File: src/rtl/cpu_run_monitor.sv
// rtl/cpu_run_monitor.sv - PC/register-write run monitor with halt/timeout detection and trace ring
module cpu_run_monitor #(
    parameter int DATA_WIDTH  = 32,
    parameter int DEPTH       = 16,
    parameter int HALT_CYCLES = 4,
    parameter int MAX_CYCLES  = 4096,
    parameter int CNT_WIDTH   = 16,
    localparam int AW         = $clog2(DEPTH)
) (
    input  logic                    Clk,
    input  logic                    Reset,
    input  logic                    Clear,
    input  logic [DATA_WIDTH-1:0]   PCIn,
    input  logic                    WriteValid,
    input  logic [DATA_WIDTH-1:0]   WriteData,
    input  logic [AW-1:0]           TraceAddr,
    output logic [2*DATA_WIDTH-1:0] TraceData,
    output logic [AW:0]             TraceCount,
    output logic [CNT_WIDTH-1:0]    CycleCount,
    output logic [CNT_WIDTH-1:0]    InstrCount,
    output logic [DATA_WIDTH-1:0]   Signature,
    output logic                    Halted,
    output logic                    Timeout
);

    typedef enum logic [1:0] {S_RUN, S_HALTED, S_TIMEOUT} state_t;

    localparam int SW = $clog2(HALT_CYCLES) + 1;
    // A PC value seen in HALT_CYCLES consecutive samples gives HALT_CYCLES-1 matches.
    localparam logic [SW-1:0] HALT_MATCH = SW'(HALT_CYCLES - 2);
    localparam logic [31:0]   CYC_LAST   = 32'(MAX_CYCLES - 1);
    localparam logic [AW:0]   FULL_CNT   = (AW + 1)'(DEPTH);
    localparam logic [AW-1:0] LAST_SLOT  = AW'(DEPTH - 1);

    state_t                  state, state_next;
    logic [DATA_WIDTH-1:0]   pc_prev;
    logic [SW-1:0]           stable_cnt;
    logic [AW-1:0]           wptr;
    logic                    wrapped;
    logic [2*DATA_WIDTH-1:0] mem [DEPTH];

    logic                    running;
    logic                    pc_match;
    logic                    halt_hit;
    logic                    timeout_hit;
    logic                    mem_we;
    logic [AW-1:0]           oldest;
    logic [AW-1:0]           rd_idx;
    logic [2*DATA_WIDTH-1:0] trace_rd;

    assign running     = (state == S_RUN);
    assign pc_match    = (PCIn == pc_prev);
    assign halt_hit    = running && pc_match && (stable_cnt >= HALT_MATCH);
    assign timeout_hit = running && (32'(CycleCount) >= CYC_LAST);
    assign mem_we      = running && WriteValid && !Clear;

    assign oldest   = wrapped ? wptr : '0;
    assign rd_idx   = oldest + TraceAddr;
    assign trace_rd = ({1'b0, TraceAddr} < TraceCount) ? mem[rd_idx] : '0;

    always_ff @(posedge Clk or posedge Reset) begin
        if (Reset)
            state <= S_RUN;
        else if (Clear)
            state <= S_RUN;
        else
            state <= state_next;
    end

    always_comb begin
        state_next = state;
        case (state)
            S_RUN: begin
                if (halt_hit)
                    state_next = S_HALTED;
                else if (timeout_hit)
                    state_next = S_TIMEOUT;
            end
            S_HALTED:  state_next = S_HALTED;
            S_TIMEOUT: state_next = S_TIMEOUT;
            default:   state_next = S_RUN;
        endcase
    end

    always_comb begin
        Halted  = 1'b0;
        Timeout = 1'b0;
        case (state)
            S_HALTED:  Halted  = 1'b1;
            S_TIMEOUT: Timeout = 1'b1;
            default: ;
        endcase
    end

    always_ff @(posedge Clk or posedge Reset) begin
        if (Reset) begin
            pc_prev    <= '0;
            stable_cnt <= '0;
            CycleCount <= '0;
            InstrCount <= '0;
            Signature  <= '0;
            wptr       <= '0;
            wrapped    <= 1'b0;
            TraceCount <= '0;
            TraceData  <= '0;
        end else if (Clear) begin
            pc_prev    <= '0;
            stable_cnt <= '0;
            CycleCount <= '0;
            InstrCount <= '0;
            Signature  <= '0;
            wptr       <= '0;
            wrapped    <= 1'b0;
            TraceCount <= '0;
            TraceData  <= '0;
        end else begin
            TraceData <= trace_rd;
            if (running) begin
                // The timeout edge holds CycleCount one short of the budget.
                if (!timeout_hit && !(&CycleCount))
                    CycleCount <= CycleCount + 1'b1;
                pc_prev <= PCIn;
                if (pc_match) begin
                    if (!(&stable_cnt))
                        stable_cnt <= stable_cnt + 1'b1;
                end else begin
                    stable_cnt <= '0;
                    if (!(&InstrCount))
                        InstrCount <= InstrCount + 1'b1;
                end
                if (WriteValid) begin
                    Signature <= {Signature[DATA_WIDTH-2:0], Signature[DATA_WIDTH-1]} ^ WriteData;
                    wptr      <= wptr + 1'b1;
                    if (wptr == LAST_SLOT)
                        wrapped <= 1'b1;
                    if (TraceCount != FULL_CNT)
                        TraceCount <= TraceCount + 1'b1;
                end
            end
        end
    end

    always_ff @(posedge Clk) begin
        if (mem_we)
            mem[wptr] <= {PCIn, WriteData};
    end

endmodule
File: config.mk
export PLATFORM = asap7
export DESIGN_NAME = cpu_run_monitor
export DESIGN_NICKNAME = d
export VERILOG_FILES = /design/src/rtl/cpu_run_monitor.sv
export SDC_FILE = /design/constraint.sdc
export NUM_CORES = 1
export LEC_CHECK = 0
export BUFFER_PORTS_ARGS = -buffer_cell BUFx2_ASAP7_75t_R
export CAP_MARGIN = 20
export CORE_ASPECT_RATIO = 0.9
export CORE_UTILIZATION = 56
export CORNER = BC
export CTS_BUF_LIST = BUFx16f_ASAP7_75t_R
export CTS_CLUSTER_SIZE = 14
export DETAILED_ROUTE_END_ITERATION = 10
export PLACE_DENSITY = 0.87
export SKIP_CTS_REPAIR_TIMING = 1
export SLEW_MARGIN = 20
export SYNTH_ARGS = -nofsm -noshare
export SYNTH_HDL_FRONTEND = slang
export SYNTH_SLANG_ARGS = --single-unit
File: constraint.sdc
# times in ps, capacitances in fF
create_clock -name Clk -period 337 [get_ports Clk]
set_input_delay 16.85 -clock Clk [delete_from_list [all_inputs] [get_ports Clk]]
set_output_delay 16.85 -clock Clk [all_outputs]
set_load 10 [all_outputs]
File: asap7_excerpts/config.mk
# From asap7/config.mk (excerpt)
# The design's config.mk overrides what is set with ?=.
export DONT_USE_CELLS          = *x1p*_ASAP7* *xp*_ASAP7*
export DONT_USE_CELLS          += SDF* ICG*
export IO_PLACER_H             ?= M4
export IO_PLACER_V             ?= M5
export MIN_ROUTING_LAYER       ?= M2
export MIN_CLK_ROUTING_LAYER   ?= M4
export MAX_ROUTING_LAYER       ?= M7
File: asap7_excerpts/tech.lef
# From asap7/lef/asap7_tech_1x_201209.lef (excerpt)
LAYER M1
  TYPE ROUTING ;
  DIRECTION VERTICAL ;
  PITCH 0.036 ;
  WIDTH 0.018 ;
END M1
LAYER M2
  TYPE ROUTING ;
  DIRECTION HORIZONTAL ;
  WIDTH 0.018 ;
  PITCH 0.045 0.036 ;
END M2
LAYER M3
  TYPE ROUTING ;
  DIRECTION VERTICAL ;
  PITCH 0.036 ;
  WIDTH 0.018 ;
END M3
LAYER M4
  TYPE ROUTING ;
  DIRECTION HORIZONTAL ;
  PITCH 0.048 ;
  WIDTH 0.024 ;
END M4
LAYER M5
  TYPE ROUTING ;
  DIRECTION VERTICAL ;
  PITCH 0.048 ;
  WIDTH 0.024 ;
END M5
LAYER M6
  TYPE ROUTING ;
  DIRECTION HORIZONTAL ;
  PITCH 0.064 ;
  WIDTH 0.032 ;
END M6
LAYER M7
  TYPE ROUTING ;
  DIRECTION VERTICAL ;
  PITCH 0.064 ;
  WIDTH 0.032 ;
  TYPE ROUTING ;
  DIRECTION VERTICAL ;
END M7
# From asap7/lef/asap7sc7p5t_28_R_1x_220121a.lef (excerpt)
SITE asap7sc7p5t
  CLASS CORE ;
  SIZE 0.054 BY 0.270 ;
END asap7sc7p5t
File: asap7_excerpts/setRC.tcl
# From asap7/setRC.tcl (excerpt)
# Resistance in kohm and capacitance in fF, per um of wire. Final timing uses extracted values instead.
set_layer_rc -layer M2 -resistance 4.62311E-02 -capacitance 1.84542E-01
set_layer_rc -layer M3 -resistance 3.63251E-02 -capacitance 1.53955E-01
set_layer_rc -layer M4 -resistance 2.03083E-02 -capacitance 1.89434E-01
set_layer_rc -layer M5 -resistance 1.93005E-02 -capacitance 1.71593E-01
set_layer_rc -layer M6 -resistance 1.18619E-02 -capacitance 1.76146E-01
set_layer_rc -layer M7 -resistance 1.25311E-02 -capacitance 1.47030E-01
set_wire_rc -signal -resistance 3.23151E-02 -capacitance 1.73323E-01
set_wire_rc -clock -resistance 5.13971E-02 -capacitance 1.44549E-01
File: asap7_excerpts/cells.lib
/* An excerpt, not the whole library; the values are those that the flow read. It holds, for a
   selection of cell families, the type with the most instances after synthesis (run 1). It also
   covers part of the worst setup path after layout (run 1). Some of that path's arcs have their
   delay table, with only the index points near the path's slews and loads. Of an arc's conditions,
   only those that set its delay on the path are kept. The other tables are samples, cut to their
   first index points. All files have the units and conditions of the first. Everything else is left
   out. */
/* asap7/lib/NLDM/asap7sc7p5t_AO_RVT_FF_nldm_211120.lib.gz */
library (asap7sc7p5t_AO_RVT_FF_nldm_211120) {
  delay_model : table_lookup;
  capacitive_load_unit (1,ff);
  leakage_power_unit : "1pW";
  time_unit : "1ps";
  voltage_unit : "1V";
  nom_temperature : 0;
  nom_voltage : 0.77;
  operating_conditions (PVT_0P77V_0C) {
    process : 1;
    temperature : 0;
    voltage : 0.77;
  }
  lu_table_template (delay_template_7x7_x1) {
    variable_1 : input_net_transition;
    variable_2 : total_output_net_capacitance;
  }
  cell (AO21x1_ASAP7_75t_R) {
    area : 0.08748;
    leakage_power () {
      value : 82.0151;
    }
    pin (Y) {
      direction : output;
      function : "(A1 * A2) + (B)";
      max_capacitance : 46.08;
      timing () {
        related_pin : "A2";
        timing_sense : positive_unate;
        timing_type : combinational;
        cell_fall (delay_template_7x7_x1) {
          index_1 ("160, 320");
          index_2 ("0.72, 1.44");
          values ( \
            "34.1768, 36.7735", \
            "45.7735, 48.6897" \
          );
        }
      }
    }
    pin (A1) {
      direction : input;
      capacitance : 0.620008;
    }
    pin (A2) {
      direction : input;
      capacitance : 0.634173;
    }
    pin (B) {
      direction : input;
      capacitance : 0.634463;
    }
  }
}
/* asap7/lib/NLDM/asap7sc7p5t_INVBUF_RVT_FF_nldm_220122.lib.gz */
library (asap7sc7p5t_INVBUF_RVT_FF_nldm_211120) {
  lu_table_template (delay_template_7x7_x1) {
    variable_1 : input_net_transition;
    variable_2 : total_output_net_capacitance;
  }
  cell (BUFx24_ASAP7_75t_R) {
    area : 0.4374;
    pin (Y) {
      direction : output;
      function : "A";
      max_capacitance : 1474.56;
      timing () {
        related_pin : "A";
        timing_sense : positive_unate;
        timing_type : combinational;
        cell_fall (delay_template_7x7_x1) {
          index_1 ("40, 80, 160");
          index_2 ("46.08, 92.16");
          values ( \
            "35.6936, 42.9291", \
            "44.5017, 51.9413", \
            "56.9529, 64.5873" \
          );
        }
      }
    }
    pin (A) {
      direction : input;
      capacitance : 2.60735;
    }
  }
}
/* asap7/lib/NLDM/asap7sc7p5t_OA_RVT_FF_nldm_211120.lib.gz */
library (asap7sc7p5t_OA_RVT_FF_nldm_211120) {
  lu_table_template (delay_template_7x7_x1) {
    variable_1 : input_net_transition;
    variable_2 : total_output_net_capacitance;
  }
  cell (OAI22x1_ASAP7_75t_R) {
    area : 0.1458;
    pin (Y) {
      direction : output;
      function : "(!A1 * !A2) + (!B1 * !B2)";
      max_capacitance : 46.08;
      timing () {
        related_pin : "A2";
        timing_sense : negative_unate;
        timing_type : combinational;
        when : "(!A1 * B1 * !B2)";
        cell_rise (delay_template_7x7_x1) {
          index_1 ("10, 20, 40");
          index_2 ("0.72, 1.44");
          values ( \
            "8.87031, 10.8412", \
            "11.1002, 13.6362", \
            "14.253, 17.5424" \
          );
        }
      }
    }
    pin (A1) {
      direction : input;
      capacitance : 1.19764;
    }
    pin (A2) {
      direction : input;
      capacitance : 1.33519;
    }
    pin (B1) {
      direction : input;
      capacitance : 1.10439;
    }
    pin (B2) {
      direction : input;
      capacitance : 1.24926;
    }
  }
}
/* asap7/lib/NLDM/asap7sc7p5t_SIMPLE_RVT_FF_nldm_211120.lib.gz */
library (asap7sc7p5t_SIMPLE_RVT_FF_nldm_250407) {
  lu_table_template (delay_template_7x7) {
    variable_1 : input_net_transition;
    variable_2 : total_output_net_capacitance;
  }
  cell (NAND2x2_ASAP7_75t_R) {
    area : 0.1458;
    pin (Y) {
      direction : output;
      function : "(!A) + (!B)";
      max_capacitance : 92.16;
      timing () {
        related_pin : "B";
        timing_sense : negative_unate;
        timing_type : combinational;
        cell_fall (delay_template_7x7) {
          index_1 ("20, 40, 80");
          index_2 ("11.52, 23.04");
          values ( \
            "20.1783, 31.9038", \
            "25.558, 38.0818", \
            "32.4248, 48.6971" \
          );
        }
      }
    }
    pin (A) {
      direction : input;
      capacitance : 2.09909;
    }
    pin (B) {
      direction : input;
      capacitance : 2.22176;
    }
  }
  cell (NOR2x1_ASAP7_75t_R) {
    area : 0.08748;
    cell_leakage_power : 45.8729;
    leakage_power () {
      value : 45.8729;
    }
    pin (Y) {
      direction : output;
      function : "(!A * !B)";
      max_capacitance : 46.08;
    }
    pin (A) {
      direction : input;
      capacitance : 1.08944;
    }
    pin (B) {
      direction : input;
      capacitance : 1.10419;
    }
  }
  cell (OR3x1_ASAP7_75t_R) {
    area : 0.08748;
    pin (Y) {
      direction : output;
      function : "(A) + (B) + (C)";
      max_capacitance : 46.08;
      timing () {
        related_pin : "C";
        timing_sense : positive_unate;
        timing_type : combinational;
        cell_fall (delay_template_7x7) {
          index_1 ("10, 20");
          index_2 ("0.72, 1.44, 2.88");
          values ( \
            "20.6325, 23.1986, 27.4568", \
            "22.3352, 24.8895, 29.1497" \
          );
        }
      }
    }
    pin (A) {
      direction : input;
      capacitance : 0.653695;
    }
    pin (B) {
      direction : input;
      capacitance : 0.613187;
    }
    pin (C) {
      direction : input;
      capacitance : 0.646268;
    }
  }
}
/* asap7/lib/NLDM/asap7sc7p5t_SEQ_RVT_FF_nldm_220123.lib */
library (asap7sc7p5t_SEQ_RVT_FF_nldm_220123) {
  lu_table_template (delay_template_7x7) {
    variable_1 : input_net_transition;
    variable_2 : total_output_net_capacitance;
  }
  power_lut_template (passive_power_template_7x1) {
    variable_1 : input_transition_time;
  }
  cell (DFFASRHQNx1_ASAP7_75t_R) {
    area : 0.37908;
    pin (QN) {
      direction : output;
      function : "IQN";
      max_capacitance : 46.08;
      timing () {
        related_pin : "CLK";
        timing_sense : non_unate;
        timing_type : rising_edge;
        cell_rise (delay_template_7x7) {
          index_1 ("10, 20");
          index_2 ("0.72, 1.44, 2.88");
          values ( \
            "38.459, 42.001, 47.8334", \
            "41.1668, 44.7092, 50.5411" \
          );
        }
      }
    }
    pin (CLK) {
      direction : input;
      capacitance : 0.503152;
    }
    pin (D) {
      direction : input;
      capacitance : 0.623429;
    }
    pin (RESETN) {
      direction : input;
      capacitance : 0.802909;
    }
    pin (SETN) {
      direction : input;
      capacitance : 1.16446;
    }
    ff (IQN,IQNN) {
      clear : "!SETN";
      clocked_on : "CLK";
      next_state : "!D";
      preset : "!RESETN";
    }
  }
  cell (DFFHQNx1_ASAP7_75t_R) {
    area : 0.2916;
    leakage_power () {
      value : 150.698;
    }
    pin (QN) {
      direction : output;
      function : "IQN";
      max_capacitance : 46.08;
    }
    pin (CLK) {
      direction : input;
      capacitance : 0.52201;
      internal_power () {
        when : "(!D * !QN)";
        fall_power (passive_power_template_7x1) {
          index_1 ("5, 10, 20");
          values ( \
            "0.729938, 0.724046, 0.718802" \
          );
        }
      }
    }
    pin (D) {
      direction : input;
      capacitance : 0.62135;
    }
    ff (IQN,IQNN) {
      clocked_on : "CLK";
      next_state : "!D";
    }
  }
}
; Word level (Yosys, flattened, before mapping)
; Memories as Yosys holds them, arrays and structs flattened.
; Index checks and enable logic that the tools add are counted.
; Widths: inputs -> output; s select.
[totals]
word_cells = 92
n_memories = 1
input_bits = 72
out_inout_bits = 135
regBits = 175
ramBits = 1024
[mem_list]
columns = name, depth, width, read_ports, rd_clocked_by_memory_dff, wr, line
row1 = mem, 16, 64, 1, 0, 1, 40  ; logic [2*DATA_WIDTH-1:0] mem [DEPTH];
[classes]
magnitude_cmp = 3
n_addsub = 6
mux = 38
bitwise = 1
n_eq_ne = 9
n_reduce_logical = 24
[ops]
columns = cell, count
row1 = $mux 32, 5
row2 = $mux 64, 2
row3 = $mux 16, 7
row4 = $add 16x1->16 const B, 2
row5 = $eq 32x32->1, 1
row6 = $reduce_and 16->1, 2
row7 = $xor 32x32->32, 1
row8 = $mux 5, 4
row9 = $ge 16x12->1 const B, 1
row10 = $mux 4, 4
row11 = $mux 3, 4
row12 = $reduce_and 3->1, 4
row13 = $reduce_bool 2->1, 5
row14 = $mux 1, 8
row15 = $logic_and 1x1->1, 6
row16 = $mux 2, 3
row17 = $pmux 2 s3, 1
row18 = $reduce_and 2->1, 3
row19 = $add 5x1->5 const B, 1
row20 = $lt 4x5->1, 1
row21 = $ne 5x5->1 const B, 1
row22 = $add 4x1->4 const B, 1
row23 = $add 4x4->4, 1
row24 = $eq 4x4->1 const B, 1
row25 = 9 further kinds, 12

; Longest topological paths before layout
; Gate-level depths: netlist (run 1).
[depth]
depth_word = 7
ltp_mapped = 12
depth_no_buf = 10

; Worst setup path before layout (run 1)
; Ideal clock, no wire load.
[synth_timing]
path_type = reg-to-reg
from = register wptr[0]
to = register TraceData[62]
t_arrival_ps = 288.8
setup_time_ps = 15.6
n_path_buf = 4
stages_incl_launch_ff = 12
setup_slack_ps = 32.6
period_less_slack_ps = 304.4
required_ps = 321.4
cell_sequence = DFFASRHQNx1 BUFx2 OR3x1 FAx1 INVx1 FAx1 BUFx2 BUFx2 BUFx2 OR3x1 OA211x2 OAI22x1
[synth_via]
elab_chain_len = 5
[synth_rtl]
columns = item, line
row1 = from (decl), 38  ; logic [AW-1:0] wptr;
row2 = from (signal assigned), 133  ; wptr <= wptr + 1'b1;
row3 = $mux 4, 57  ; assign oldest = wrapped ? wptr : '0;
row4 = $add 4x4->4, 58  ; assign rd_idx = oldest + TraceAddr;
row5 = $mem_v2 16x64, n/a
row6 = $mux 64, 59  ; assign trace_rd = ({1'b0, TraceAddr} < TraceCount) ? mem[rd_idx] : '0;
row7 = $mux 64, 106  ; end else if (Clear) begin
row8 = to (signal assigned), 117  ; TraceData <= trace_rd;
row9 = to (decl), 17  ; output logic [2*DATA_WIDTH-1:0] TraceData,
; No other way between the ends.
; A chain may end at the register's enable or synchronous reset.

; Worst setup path after layout (run 1)
[layout_timing]
from = register wptr[0]
to = register TraceData[44]
; The elaborated chain is that of the path after synthesis.

; Use of the excerpt's cells after synthesis (run 1)
[synth_cell_usage]
columns = cell_type, count, total_area_um2
row1 = AO21x1, 1551, 135.681
row2 = NOR2x1, 1047, 91.592
row3 = DFFHQNx1, 1024, 298.598
row4 = DFFASRHQNx1, 175, 66.339
row5 = OR3x1, 82, 7.173
row6 = OAI22x1, 64, 9.331
row7 = NAND2x2, 1, 0.146
row8 = other types (29), 1868, 173.006
row9 = total, 5812, 781.867

; Worst setup path after layout (run 1), arc by arc
; Extracted parasitics: loads include the wires, and delays are computed at the effective capacitance, not at the whole load.
[layout_launch]
path_type = reg-to-reg
launch_clock_arrival_ps = 74.6
[layout_arcs]
columns = cell_type, pins, edges, input_wire_delay_ps, input_slew_ps, load_fF, arc_delay_ps
row1 = DFFASRHQNx1, CLK -> QN, rise -> rise, 0.0, 10.8, 1.43, 42.1
row2 = BUFx3, A -> Y, rise -> rise, 0.1, 18.2, 12.46, 24.9
row3 = OR3x4, A -> Y, rise -> rise, 1.4, 30.2, 23.40, 30.7
row4 = NAND2x2, B -> Y, rise -> fall, 10.2, 53.1, 13.09, 28.1
row5 = BUFx24, A -> Y, fall -> fall, 2.3, 44.9, 92.05, 31.2
row6 = AO21x1, A2 -> Y, fall -> fall, 62.8, 198.2, 1.16, 38.5
row7 = OR3x1, C -> Y, fall -> fall, 0.2, 12.9, 0.51, 20.4
row8 = OA211x2, B -> Y, fall -> fall, 0.0, 8.6, 1.52, 26.8
row9 = OAI22x1, A2 -> Y, fall -> rise, 0.2, 11.4, 0.76, 9.3
[layout_capture]
t_arrival_ps = 403.9
required_ps = 391.3
setup_slack_ps = -12.6

==> results.rst, run 1 <==
.. list-table::
   :header-rows: 1

   * - Metric
     - Value
   * - Most common cell after layout, fill and taps aside
     - AO21x1_ASAP7_75t_R
   * - Data arrival at the endpoint of the critical path
     - 404 ps
   * - Clock root buffer
     - BUFx16f_ASAP7_75t_R
   * - TritonCTS buffer count
     - 95
   * - Maximum count of clock buffers along a single path
     - 3
   * - Drc violations
     - 0
   * - 1st-pass router iterations
     - 5
   * - Sequential area share after synthesis
     - 46.7%
   * - Placer's final routability congestion estimate
     - 0.585
   * - Ratio of final minimum period to clock period
     - 104%
   * - Post-synthesis register bit count
     - 1199
   * - Share of Yosys cell area claimed by the top area cell type
     - 38.2%
   * - Switching power share of the total
     - 27.0%
   * - Power share of the clock group
     - 31.0%
   * - Die span in x
     - 41.4 um
   * - Relative contribution of combinational cells to total power
     - 20.7%
   * - CTS H-tree lvls
     - 3
   * - Violations in the final reports
     - setup timing
   * - Cell variety after synth
     - 36
   * - TNS Setup
     - -48.2 ps
   * - Outcome
     - complete, but fails checks
   * - Slew headroom
     - 33.6%
   * - Die Span Y
     - 37.4 um
   * - Clock net sink count
     - 1199
   * - Effective utilization at floorplan
     - 56.7%
   * - Peak supply drop
     - 8.58 mV
   * - Worst-Skew Late Latency
     - 79 ps
   * - Synth Instances
     - 5812
   * - Compound-cell area share of the yosys netlist
     - 24.5%
   * - ANT nets after route
     - 0
   * - Total design power
     - 15.5 mW
   * - Fraction of the mapped netlist area in adder cells
     - 0.0858%
   * - Final hold violation count
     - 0
   * - Post-synthesis average cell area
     - 0.135 um2
   * - Upper clock frequency limit
     - 2860 MHz
   * - Hold-critical path depth
     - 3
   * - Ys Warns
     - 1
   * - Share of total power in sequential cells
     - 48.3%
   * - Area fraction in and, or, nand and nor cells after synthesis
     - 20.2%
   * - Top Ports
     - 207
   * - PortBufs
     - 206
   * - DRT Wirelength
     - 19.5 mm
   * - Worst-case setup margin in the final layout
     - -12.6 ps
   * - Cell taking the most area after synthesis
     - DFFHQNx1_ASAP7_75t_R
   * - Area of the placeable core
     - 1380 um2
   * - Final Core Density
     - 61.4%
   * - Aggregate global routing overflow
     - 0
   * - Clock transition at the register clock pins on the worst setup and hold paths after CTS
     - 11 ps
   * - Worst min-delay path class
     - in2reg
   * - Number of placement rows
     - 130
   * - Share of final-layout standard cells stronger than drive strength 1
     - 17.2%
   * - Commonest non-fill, non-tap cells in the layout
     - 1550 x AO21x1_ASAP7_75t_R, 1037 x NOR2x1_ASAP7_75t_R, 1024 x DFFHQNx1_ASAP7_75t_R
   * - Worst-margin pin slew
     - 212 ps
   * - Hold path endpoint
     - mem[8][33]
   * - Vias per inst
     - 8.64
   * - Reg-to-reg critical path startpoint
     - wptr[0]
   * - Vias in the first global route
     - 48200
   * - Capturing point of the worst reg2reg path
     - TraceData[44]
   * - Main combinational cell family by area after synthesis
     - compound AO/OA/AOI/OAI gates
   * - Largest cells by area after synthesis
     - DFFHQNx1_ASAP7_75t_R 38%, AO21x1_ASAP7_75t_R 17%, NOR2x1_ASAP7_75t_R 12%
   * - Global-route wire length before repair
     - 27.5 mm
   * - Power Density
     - 18300 nW/um2
   * - Worst Path Required
     - 391 ps
   * - Final-report max-slew violation count
     - 0
   * - Cell count of the worst reg-to-reg path
     - 8
   * - Detailed placement HPWL
     - 11.8 mm
   * - Max capacitance violation total
     - 0
   * - Wire length per cell after detailed routing
     - 2.99 um
   * - Number of vias in the routed layout
     - 56200
   * - Number of DRC markers after the initial detailed-route iteration
     - 1912
   * - Layout overhead on the synthesized area
     - 8.35%
   * - Max FO, Critical Path
     - 107
   * - Final period demand of the worst path
     - 350 ps
   * - Ant diodes
     - 0
   * - Pint
     - 11.3 mW
   * - Overall Global Routing Usage
     - 13.9%
   * - Net Switching
     - 4.19 mW
   * - Pin count of the biggest net entering global routing
     - 108
   * - Worst setup skew after layout
     - 14.1 ps
   * - CTS tree
     - done
   * - Crit path launch type
     - flip-flop
   * - Xor and xnor fraction of the mapped netlist area
     - 1.48%
   * - Final setup violation count
     - 7
   * - Synth Cell Area
     - 782 um2
   * - Worst Path Class, Setup
     - reg2reg
   * - Die Area
     - 1550 um2
   * - Minimum setup slack among reg-to-reg paths
     - -13 ps
   * - Nets
     - 6190
   * - Endpoint class of the critical path
     - flip-flop
   * - Pleak
     - 526 nW
   * - Worst min-delay path startpoint
     - PCIn[1]
   * - Number of fill cells in the layout
     - 5791
-- sequential cells by signal, indices dropped and copies added (netlist names) --
register / count
CycleCount: 16
InstrCount: 16
Signature: 32
TraceCount: 5
TraceData: 64
mem: 1024
pc_prev: 32
stable_cnt: 3
state: 2
wptr: 4
wrapped: 1
-- stage by stage --
stage               hold slack (ps)  setup slack (ps)  cell area (um2)  std cells
finish                         2.69             -12.6              847       6506
CTS                           -51.2             -4.06              830       6283
detailed placement             34.6              4.44              795       6122
global placement               33.7              3.72              795       6122
global route                 -0.918             -1.01              847       6506
floorplan                      25.0              32.6              789       5986
-- layer usage --
metal	vias to the layer above	wire length, um	track usage (%)	share of wire, %
M7	-	0	0	0
M3	5471	9440	28.2	48
M6	2	14	0	0.072
M2	30000	6090	33.4	31
M1	20300	-	-	-
M5	14	459	2.20	2.4
M4	463	3460	3.94	18
-- how the worst max path moves through the flow --
stage / startpoint / end / slack (ps) / cells past startpoint
after floorplan: wptr[0] / TraceData[62] / 33 / 11
after CTS: wrapped / TraceData[31] / -4 / 11
after detailed placement: wrapped / TraceData[18] / 4 / 11
final: wptr[0] / TraceData[44] / -13 / 8
after global placement: wrapped / TraceData[49] / 4 / 11
after global routing: wrapped / TraceData[55] / -1 / 11
-- layout make-up --
cell class / instances / area (um2) / share of cell area (%)
timing repair buffer: 658 / 59.2 / 6.98
clock inverter: 64 / 4.23 / 0.499
clock buffer: 97 / 31.1 / 3.67
multi-input combinational: 3835 / 364 / 42.9
tie: 175 / 7.65 / 0.904
tap: 326 / 9.51 / 1.12
sequential: 1199 / 365 / 43.1
inverter: 152 / 6.71 / 0.792
-- synthesized netlist by cell type --
library cell                n
AOI211x1_ASAP7_75t_R        5
XNOR2x2_ASAP7_75t_R        72
MAJx2_ASAP7_75t_R           2
AO22x1_ASAP7_75t_R         96
AND2x4_ASAP7_75t_R          1
NAND3x2_ASAP7_75t_R         1
OR3x1_ASAP7_75t_R          82
OAI21x1_ASAP7_75t_R        10
INVx1_ASAP7_75t_R         152
BUFx4f_ASAP7_75t_R         11
AO221x1_ASAP7_75t_R        65
BUFx2_ASAP7_75t_R         522
BUFx6f_ASAP7_75t_R         18
AND5x1_ASAP7_75t_R          9
FAx1_ASAP7_75t_R            2
BUFx3_ASAP7_75t_R          74
AND2x2_ASAP7_75t_R         17
OA211x2_ASAP7_75t_R        99
AOI21x1_ASAP7_75t_R         7
OA22x2_ASAP7_75t_R         64
DFFASRHQNx1_ASAP7_75t_R   175
OR2x2_ASAP7_75t_R          10
NAND3x1_ASAP7_75t_R         2
OA21x2_ASAP7_75t_R         10
NAND2x2_ASAP7_75t_R         1
NOR3x1_ASAP7_75t_R          2
AND4x1_ASAP7_75t_R          4
AND3x1_ASAP7_75t_R        536
OR4x1_ASAP7_75t_R          17
OAI22x1_ASAP7_75t_R        64
TIEHIx1_ASAP7_75t_R         1
NAND2x1_ASAP7_75t_R        54
AO21x1_ASAP7_75t_R       1551
OR5x1_ASAP7_75t_R           5
NOR2x1_ASAP7_75t_R       1047
DFFHQNx1_ASAP7_75t_R     1024
-- power by group through the flow --
stage / sequential [mW] / clock (mW) / combinational (mW)
3_3_place_gp: 7.62 / 0 / 3.02
2_1_floorplan: 7.56 / 0 / 2.80
5_1_grt: 7.54 / 4.96 / 3.32
3_5_place_dp: 7.63 / 0 / 3.06
6_report: 7.50 / 4.82 / 3.21
4_1_cts: 7.50 / 4.78 / 3.09
-- cell families after synthesis --
| group | count (synthesis) |
|---|---|
| other | 1 |
| adders and majority gates | 4 |
| and+or+nand+nor | 1788 |
| AOI/OAI and AO/OA | 1971 |
| buffers and inverters | 777 |
| DFF | 1199 |
| xor gates and xnor gates | 72 |
-- worst max-delay path: stages, from the launching register on --
cell and delay (ps):
DFFASRHQNx1_ASAP7_75t_R 42, BUFx3_ASAP7_75t_R 25, OR3x4_ASAP7_75t_R 31, NAND2x2_ASAP7_75t_R 28
BUFx24_ASAP7_75t_R 31, AO21x1_ASAP7_75t_R 39, OR3x1_ASAP7_75t_R 20, OA211x2_ASAP7_75t_R 27
OAI22x1_ASAP7_75t_R 9
Power figures use the tool's default switching activity.
==> run 2: changes to the inputs <==
==> constraint.sdc (replaced) <==
# times in ps, capacitances in fF
create_clock -name Clk -period 337 [get_ports Clk]
set_input_delay 50.55 -clock Clk [delete_from_list [all_inputs] [get_ports Clk]]
set_output_delay 50.55 -clock Clk [all_outputs]
set_load 10 [all_outputs]
==> run 2 against run 1 <==
- the flow finishes with violations (hold timing)
- die area stayed put
- power is 0.85% lower
- global-route usage hardly changed
- combinational power is 2% lower
- critical path depth is 3 higher
- via count is 3.2% lower
==> results.rst, run 2 (synthesized netlist as in run 1, its figures left out) <==
.. list-table::
   :header-rows: 1

   * - Metric
     - Value
   * - Net Switching
     - 4.13 mW (-1.5%)
   * - Total design power
     - 15.4 mW (-0.85%)
   * - Largest registers
     - mem x1024, TraceData x64
   * - Final Core Density
     - 60.5% (-0.85 points)
   * - Final period demand of the worst path
     - 331 ps (-18.8 ps)
   * - CTS tree
     - done
   * - Worst setup skew after layout
     - 11.1 ps (-3.02 ps)
   * - Die span in x
     - 41.4 um (unchanged)
   * - Effective utilization at floorplan
     - 56.7% (unchanged)
   * - TritonCTS buffer count
     - 95 (unchanged)
   * - Data arrival at the endpoint of the critical path
     - 382 ps (-22 ps)
   * - Crit path launch type
     - flip-flop
   * - CTS H-tree lvls
     - 3 (unchanged)
   * - Upper clock frequency limit
     - 3020 MHz (+5.7%)
   * - Number of flip-flops under the largest register name
     - 1024 (unchanged)
   * - Cell count of the worst reg-to-reg path
     - 11 (+3)
   * - Share of total power in sequential cells
     - 48.7% (+0.4 points)
   * - Start point of the critical path
     - wrapped
   * - RSZ-0062 raised after global routing
     - false
   * - Cell-by-cell listing of the critical path
     - OR3x1 > FAx1 > INVx1 > FAx1 > BUFx3 > BUFx3 > NOR2x2 > BUFx6f > AO22x1 > AO221x1 > OAI22x1
   * - Violations in the final reports
     - hold timing
   * - Detailed placement HPWL
     - 12.2 mm (+3.1%)
   * - Power Density
     - 18400 nW/um2 (+0.55%)
   * - Vias in the first global route
     - 48500 (+0.51%)
   * - TNS Setup
     - 0 ps (+48.2 ps)
   * - Minimum setup slack among reg-to-reg paths
     - 6 ps (+19 ps)
   * - Maximum count of clock buffers along a single path
     - 3 (unchanged)
   * - ANT nets after route
     - 0 (unchanged)
   * - Worst Path Class, Setup
     - reg2reg
   * - Reg-to-reg critical path startpoint
     - wrapped
   * - Peak supply drop
     - 8.97 mV (+4.5%)
   * - Max FO, Critical Path
     - 16 (-85%)
   * - Power share of the clock group
     - 30.9% (about the same)
   * - Area after DPL
     - 800 um2 (+0.69%)
   * - Max capacitance violation total
     - 0 (unchanged)
   * - Ratio of final minimum period to clock period
     - 98.1% (-5.6 points)
   * - Drc violations
     - 0 (unchanged)
   * - Number of DRC markers after the initial detailed-route iteration
     - 1839 (-3.8%)
   * - Pre-CTS setup slack
     - -0.471 ps (-4.91 ps)
   * - Pin count of the biggest net entering global routing
     - 70 (-35%)
   * - Final-report max-slew violation count
     - 0 (unchanged)
   * - Top Ports
     - 207 (unchanged)
   * - Worst Path Required
     - 388 ps (-3 ps)
   * - Number of buffer and inverter stages on the critical path
     - 4 (+2)
   * - Worst-case setup margin in the final layout
     - 6.25 ps (+18.8 ps)
   * - WL M4
     - 3.18 mm (-8.0%)
   * - Overall Global Routing Usage
     - 13.9% (-0.017 points)
   * - Nets
     - 6023 (-2.7%)
   * - PortBufs
     - 206 (unchanged)
   * - Largest Register
     - mem
   * - Slowest Stage Delay on Critical Path
     - 48 ps (+6 ps)
   * - Commonest non-fill, non-tap cells in the layout
     - 1550 x AO21x1_ASAP7_75t_R, 1037 x NOR2x1_ASAP7_75t_R, 1024 x DFFHQNx1_ASAP7_75t_R
   * - Ant diodes
     - 0 (unchanged)
   * - Total M3 wirelength after detailed routing
     - 8.83 mm (-6.5%)
   * - Clock root buffer
     - BUFx16f_ASAP7_75t_R
   * - Worst-Skew Late Latency
     - 76 ps (-3 ps)
   * - Area of all placed cells without fillers
     - 835 um2 (-1.4%)
   * - Vias per inst
     - 8.59 (-0.62%)
   * - Fin cells
     - 6335 (-2.6%)
   * - Aggregate global routing overflow
     - 0 (unchanged)
   * - Kind of cell with the highest combined delay on the critical path
     - buffers and inverters
   * - Layout overhead on the synthesized area
     - 6.84%
   * - Die Area
     - 1550 um2 (unchanged)
   * - Worst min-delay path class
     - in2async
   * - Area of the placeable core
     - 1380 um2 (unchanged)
   * - Most common cell after layout, fill and taps aside
     - AO21x1_ASAP7_75t_R
   * - Capturing point of the worst reg2reg path
     - TraceData[13]
   * - Relative contribution of combinational cells to total power
     - 20.4% (-0.3 points)
   * - Placed Instances
     - 6176 (+0.88%)
   * - Share of final-layout standard cells stronger than drive strength 1
     - 14.9% (-2.3 points)
   * - Switching power share of the total
     - 26.8% (-0.18 points)
   * - Placer's final routability congestion estimate
     - 0.595 (+1.7%)
   * - Pleak
     - 520 nW (-1.1%)
   * - Worst-margin pin slew
     - 183 ps (-29.5 ps)
   * - Global-route wire length before repair
     - 27.5 mm (about the same)
   * - Number of placement rows
     - 130 (unchanged)
   * - Outcome
     - complete, but fails checks
   * - Die Span Y
     - 37.4 um (unchanged)
   * - Final setup violation count
     - 0 (-7)
   * - Endpoint class of the critical path
     - flip-flop
   * - Master of the slowest instance on the critical path
     - DFFASRHQNx1_ASAP7_75t_R
   * - Clock net sink count
     - 1199 (unchanged)
   * - Number of vias in the routed layout
     - 54400 (-3.2%)
   * - Worst hold margin
     - -0.280 ps (-2.97 ps)
   * - Wire length per cell after detailed routing
     - 2.91 um (-2.6%)
   * - Slew headroom
     - 42.8% (+9.2 points)
   * - 1st-pass router iterations
     - 5 (unchanged)
   * - Final hold violation count
     - 1 (+1)
   * - Pint
     - 11.3 mW (-0.60%)
   * - DRT Wirelength
     - 18.5 mm (-5.2%)
   * - M2 wire length
     - 5.97 mm (-2.1%)
   * - Clock transition at the register clock pins on the worst setup and hold paths after CTS
     - 10 ps (about the same)
[run 2: metal layers]
metal	track usage, %	vias up	share of wire [%]
M7	0	-	0
M6	0	0	0.054
M5	2.43	8	2.5
M4	4.03	451	17
M3	27.8	4901	48
M2	33.5	29100	32
M1	-	19900	-
[run 2: how the worst max path moves through the flow]
stage                     slack, ps  cells after the start            end
after floorplan                  33                     11  TraceData[62]
after global placement         -0.3                     13  TraceData[55]
after detailed placement       -0.5                     13  TraceData[55]
after CTS                         4                     11  TraceData[33]
after global routing            0.5                     11  TraceData[13]
final                             6                     11  TraceData[13]
[run 2: cell type report]
| cell class | count | area, um2 |
|---|---|---|
| inverter | 152 | 6.69 |
| sequential | 1199 | 365 |
| clock inverter | 61 | 3.98 |
| multi-input combinational | 3835 | 364 |
| fill | 6048 | 544 |
| tie | 175 | 7.65 |
| clock buffer | 96 | 30.8 |
| timing repair buffer | 491 | 48.1 |
| tap | 326 | 9.51 |
[run 2: power groups by stage]
| stage | registers [mW] | clock network (mW) | logic, mW |
|---|---|---|---|
| after floorplan | 7.56 | 0 | 2.80 |
| after global placement | 7.62 | 0 | 3.06 |
| after detailed placement | 7.63 | 0 | 3.10 |
| after CTS | 7.50 | 4.74 | 3.12 |
| after global routing | 7.54 | 4.90 | 3.26 |
| final | 7.49 | 4.76 | 3.14 |
[run 2: worst register-to-register path, delay by kind of cell (launching register included)]
kind	cells	stage delay (ps)
buffers and inverters	4	87
AO/OA/AOI/OAI	3	64
adder cells (fa/ha/maj)	2	61
flip-flops	1	48
AND/OR/NAND/NOR	2	48
==> run 3: changes to the inputs <==
- CORE_UTILIZATION: 56 -> 62
- PLACE_DENSITY: 0.87 -> 0.82
- clock period: 337 -> 370 ps (I/O delays scaled with it)
==> run 3 against run 2 <==
- the flow now finishes without violations
- register-to-register slack gained 5 ps
- largest cell class unchanged
- hold slack better by 8.6 ps
- critical endpoint is now TraceData[39]
- first-iteration DRC count fell by 13%
- worst setup slack improved by 4.7 ps
- utilization grew 5.5 points
- clock-buffer cell count grew 2
- non-clock buffer count shrank 83
==> results.rst, run 3 (synthesized netlist as in run 1, its figures left out) <==
.. list-table::
   :header-rows: 1

   * - Metric
     - Value
   * - DRT Wirelength
     - 18.0 mm (-2.7%)
   * - Slew headroom
     - 40.1% (-2.8 points)
   * - Commonest non-fill, non-tap cells in the layout
     - 1550 x AO21x1_ASAP7_75t_R, 1037 x NOR2x1_ASAP7_75t_R, 1024 x DFFHQNx1_ASAP7_75t_R
   * - Nets
     - 5940 (-1.4%)
   * - Ant diodes
     - 0 (unchanged)
   * - CTS H-tree lvls
     - 3 (unchanged)
   * - Number of vias in the routed layout
     - 53500 (-1.6%)
   * - Endpoint class of the critical path
     - flip-flop
   * - Die span in x
     - 39.4 um (-4.7%)
   * - Worst setup skew after layout
     - 12.2 ps (+1.04 ps)
   * - Final hold violation count
     - 0 (-1)
   * - Layout overhead on the synthesized area
     - 5.60%
   * - Pin count of the biggest net entering global routing
     - 84 (+20%)
   * - Drc violations
     - 0 (unchanged)
   * - Power share of the clock group
     - 31.3% (+0.4 points)
   * - Final-report max-slew violation count
     - 0 (unchanged)
   * - Share of total power in sequential cells
     - 48.6% (about the same)
   * - Vias in the first global route
     - 46900 (-3.2%)
   * - Worst Path Required
     - 422 ps (+34 ps)
   * - Number of fill cells in the layout
     - 6098 (+0.83%)
   * - Data arrival at the endpoint of the critical path
     - 411 ps (+29 ps)
   * - Die Area
     - 1410 um2 (-9.2%)
   * - Worst min-delay path class
     - in2reg
   * - Overall Global Routing Usage
     - 14.8% (+0.92 points)
   * - Share of final-layout standard cells stronger than drive strength 1
     - 13.7% (-1.2 points)
   * - Fin cells
     - 6233 (-1.6%)
   * - Vias per inst
     - 8.59 (about the same)
   * - CTS tree
     - done
   * - Effective utilization at floorplan
     - 62.5% (+5.8 points)
   * - Clock net sink count
     - 1199 (unchanged)
   * - PortBufs
     - 206 (unchanged)
   * - Number of placement rows
     - 124 (-4.6%)
   * - Top Ports
     - 207 (unchanged)
   * - Largest registers
     - mem x1024, TraceData x64
   * - ANT nets after route
     - 0 (unchanged)
   * - TNS Setup
     - 0 ps (unchanged)
   * - Outcome
     - completed
   * - Master of the slowest instance on the critical path
     - OR3x4_ASAP7_75t_R
   * - Worst-margin pin slew
     - 192 ps (+8.89 ps)
   * - Crit path launch type
     - flip-flop
   * - Total area of sequential cells
     - 365 um2 (unchanged)
   * - TritonCTS buffer count
     - 95 (unchanged)
   * - Upper clock frequency limit
     - 2790 MHz (-7.9%)
   * - Worst hold margin
     - 8.30 ps (+8.58 ps)
   * - Relative contribution of combinational cells to total power
     - 20.1% (-0.3 points)
   * - Clock transition at the register clock pins on the worst setup and hold paths after CTS
     - 10 ps (about the same)
   * - Placed Instances
     - 6077 (-1.6%)
   * - Detailed placement HPWL
     - 11.5 mm (-5.0%)
   * - Combined area of the multi-input logic cells
     - 364 um2 (unchanged)
   * - Max FO, Critical Path
     - 83 (+67)
   * - Number of flip-flops under the largest register name
     - 1024 (unchanged)
   * - Pint
     - 10.3 mW (-8.8%)
   * - Global-route wire length before repair
     - 26.8 mm (-2.5%)
   * - Number of DRC markers after the initial detailed-route iteration
     - 1609 (-13%)
   * - Clock root buffer
     - BUFx16f_ASAP7_75t_R
   * - Cell-by-cell listing of the critical path
     - BUFx3 > OR3x4 > BUFx24 > AND3x1 > AO21x1 > OR3x1 > OA211x2 > OAI22x1
   * - Max capacitance violation total
     - 0 (unchanged)
   * - Area after DPL
     - 790 um2 (-1.3%)
   * - Largest Register
     - mem
   * - Placer's final routability congestion estimate
     - 0.604 (+1.5%)
   * - RSZ-0062 raised after global routing
     - false
   * - Final setup violation count
     - 0 (unchanged)
   * - Final period demand of the worst path
     - 359 ps (+28.3 ps)
   * - Maximum count of clock buffers along a single path
     - 3 (unchanged)
   * - Worst-Skew Late Latency
     - 78 ps (+2 ps)
   * - Die Span Y
     - 35.7 um (-4.7%)
   * - 1st-pass router iterations
     - 7 (+2)
   * - Ratio of final minimum period to clock period
     - 97.0% (-1.1 points)
   * - Power Density
     - 17000 nW/um2 (-7.8%)
   * - Aggregate global routing overflow
     - 0 (unchanged)
   * - Area of all placed cells without fillers
     - 826 um2 (-1.2%)
   * - Peak supply drop
     - 6.43 mV (-28%)
   * - Switching power share of the total
     - 26.8% (-0.059 points)
   * - Worst Path Class, Setup
     - reg2reg
   * - Wire length per cell after detailed routing
     - 2.88 um (-1.1%)
   * - Pleak
     - 509 nW (-2.1%)
   * - Most common cell after layout, fill and taps aside
     - AO21x1_ASAP7_75t_R
   * - Slowest Stage Delay on Critical Path
     - 49 ps (about the same)
   * - Net Switching
     - 3.76 mW (-9.1%)
   * - Area of the placeable core
     - 1250 um2 (-9.3%)
-- run 3: changes by cell type in the layout (fill, tap and decap cells not counted), sizes merged --
cell / before / now
BUF: 587 / 506
CKINVDC: 2 / 3
INV: 211 / 204
-- run 3: routing by layer --
| layer | vias to the layer above | GRT usage, % | wire length [um] |
|---|---|---|---|
| M7 | - | 0 | 0 |
| M6 | 0 | 0 | 7 |
| M5 | 7 | 1.84 | 324 |
| M4 | 371 | 5.27 | 3060 |
| M3 | 4577 | 28.4 | 8320 |
| M2 | 28800 | 37.0 | 6240 |
| M1 | 19800 | - | - |
-- run 3: worst paths after layout --
path / depth (start not counted) / slack, ps / end / startpoint
hold reg to reg: 1 / 43 / CycleCount[4] / CycleCount[4]
max in group asynchronous: 6 / 249 / TraceData[53] / Reset
hold / removal: 3 / 8 / wptr[3] / Clear
setup / recovery: 8 / 11 / TraceData[39] / wptr[0]
setup reg to reg: 8 / 11 / TraceData[39] / wptr[0]
min in group asynchronous: 4 / 11 / InstrCount[8] / Reset
-- run 3: per-stage QoR --
step / util (%) / setup slack (ps) / total power, mW
final: 66.0 / 11.0 / 14.0
after floorplan: - / 65.6 / 9.44
after CTS: 66.0 / 19.8 / 14.0
after global routing: 66.0 / 4.96 / 14.3
after global placement: 63.1 / 17.0 / 9.70
after detailed placement: 63.1 / 12.9 / 9.73
-- run 3: cell type report --
class                           instances  share of cell area [%]
Sequential cell                      1199                    44.2
Multi-Input combinational cell       3835                    44.1
Timing Repair Buffer                  408                    4.63
Clock buffer                           98                    3.81
Tap cell                              311                    1.10
Tie cell                              175                   0.927
Inverter                              152                   0.811
Clock inverter                         55                   0.466
-- run 3: critical path: cells and delay by family (launching register included) --
family | cells | cell delay, ps
simple gates | 3 | 106
flops | 1 | 42
buf+inv | 2 | 60
compound gates | 3 | 55
-- run 3: power by group through the flow --
stage,clock network (mW),registers [mW],logic (mW)
after floorplan,0,6.89,2.55
after global placement,0,6.94,2.76
after detailed placement,0,6.95,2.78
after CTS,4.38,6.82,2.80
after global routing,4.53,6.86,2.93
final,4.39,6.82,2.82
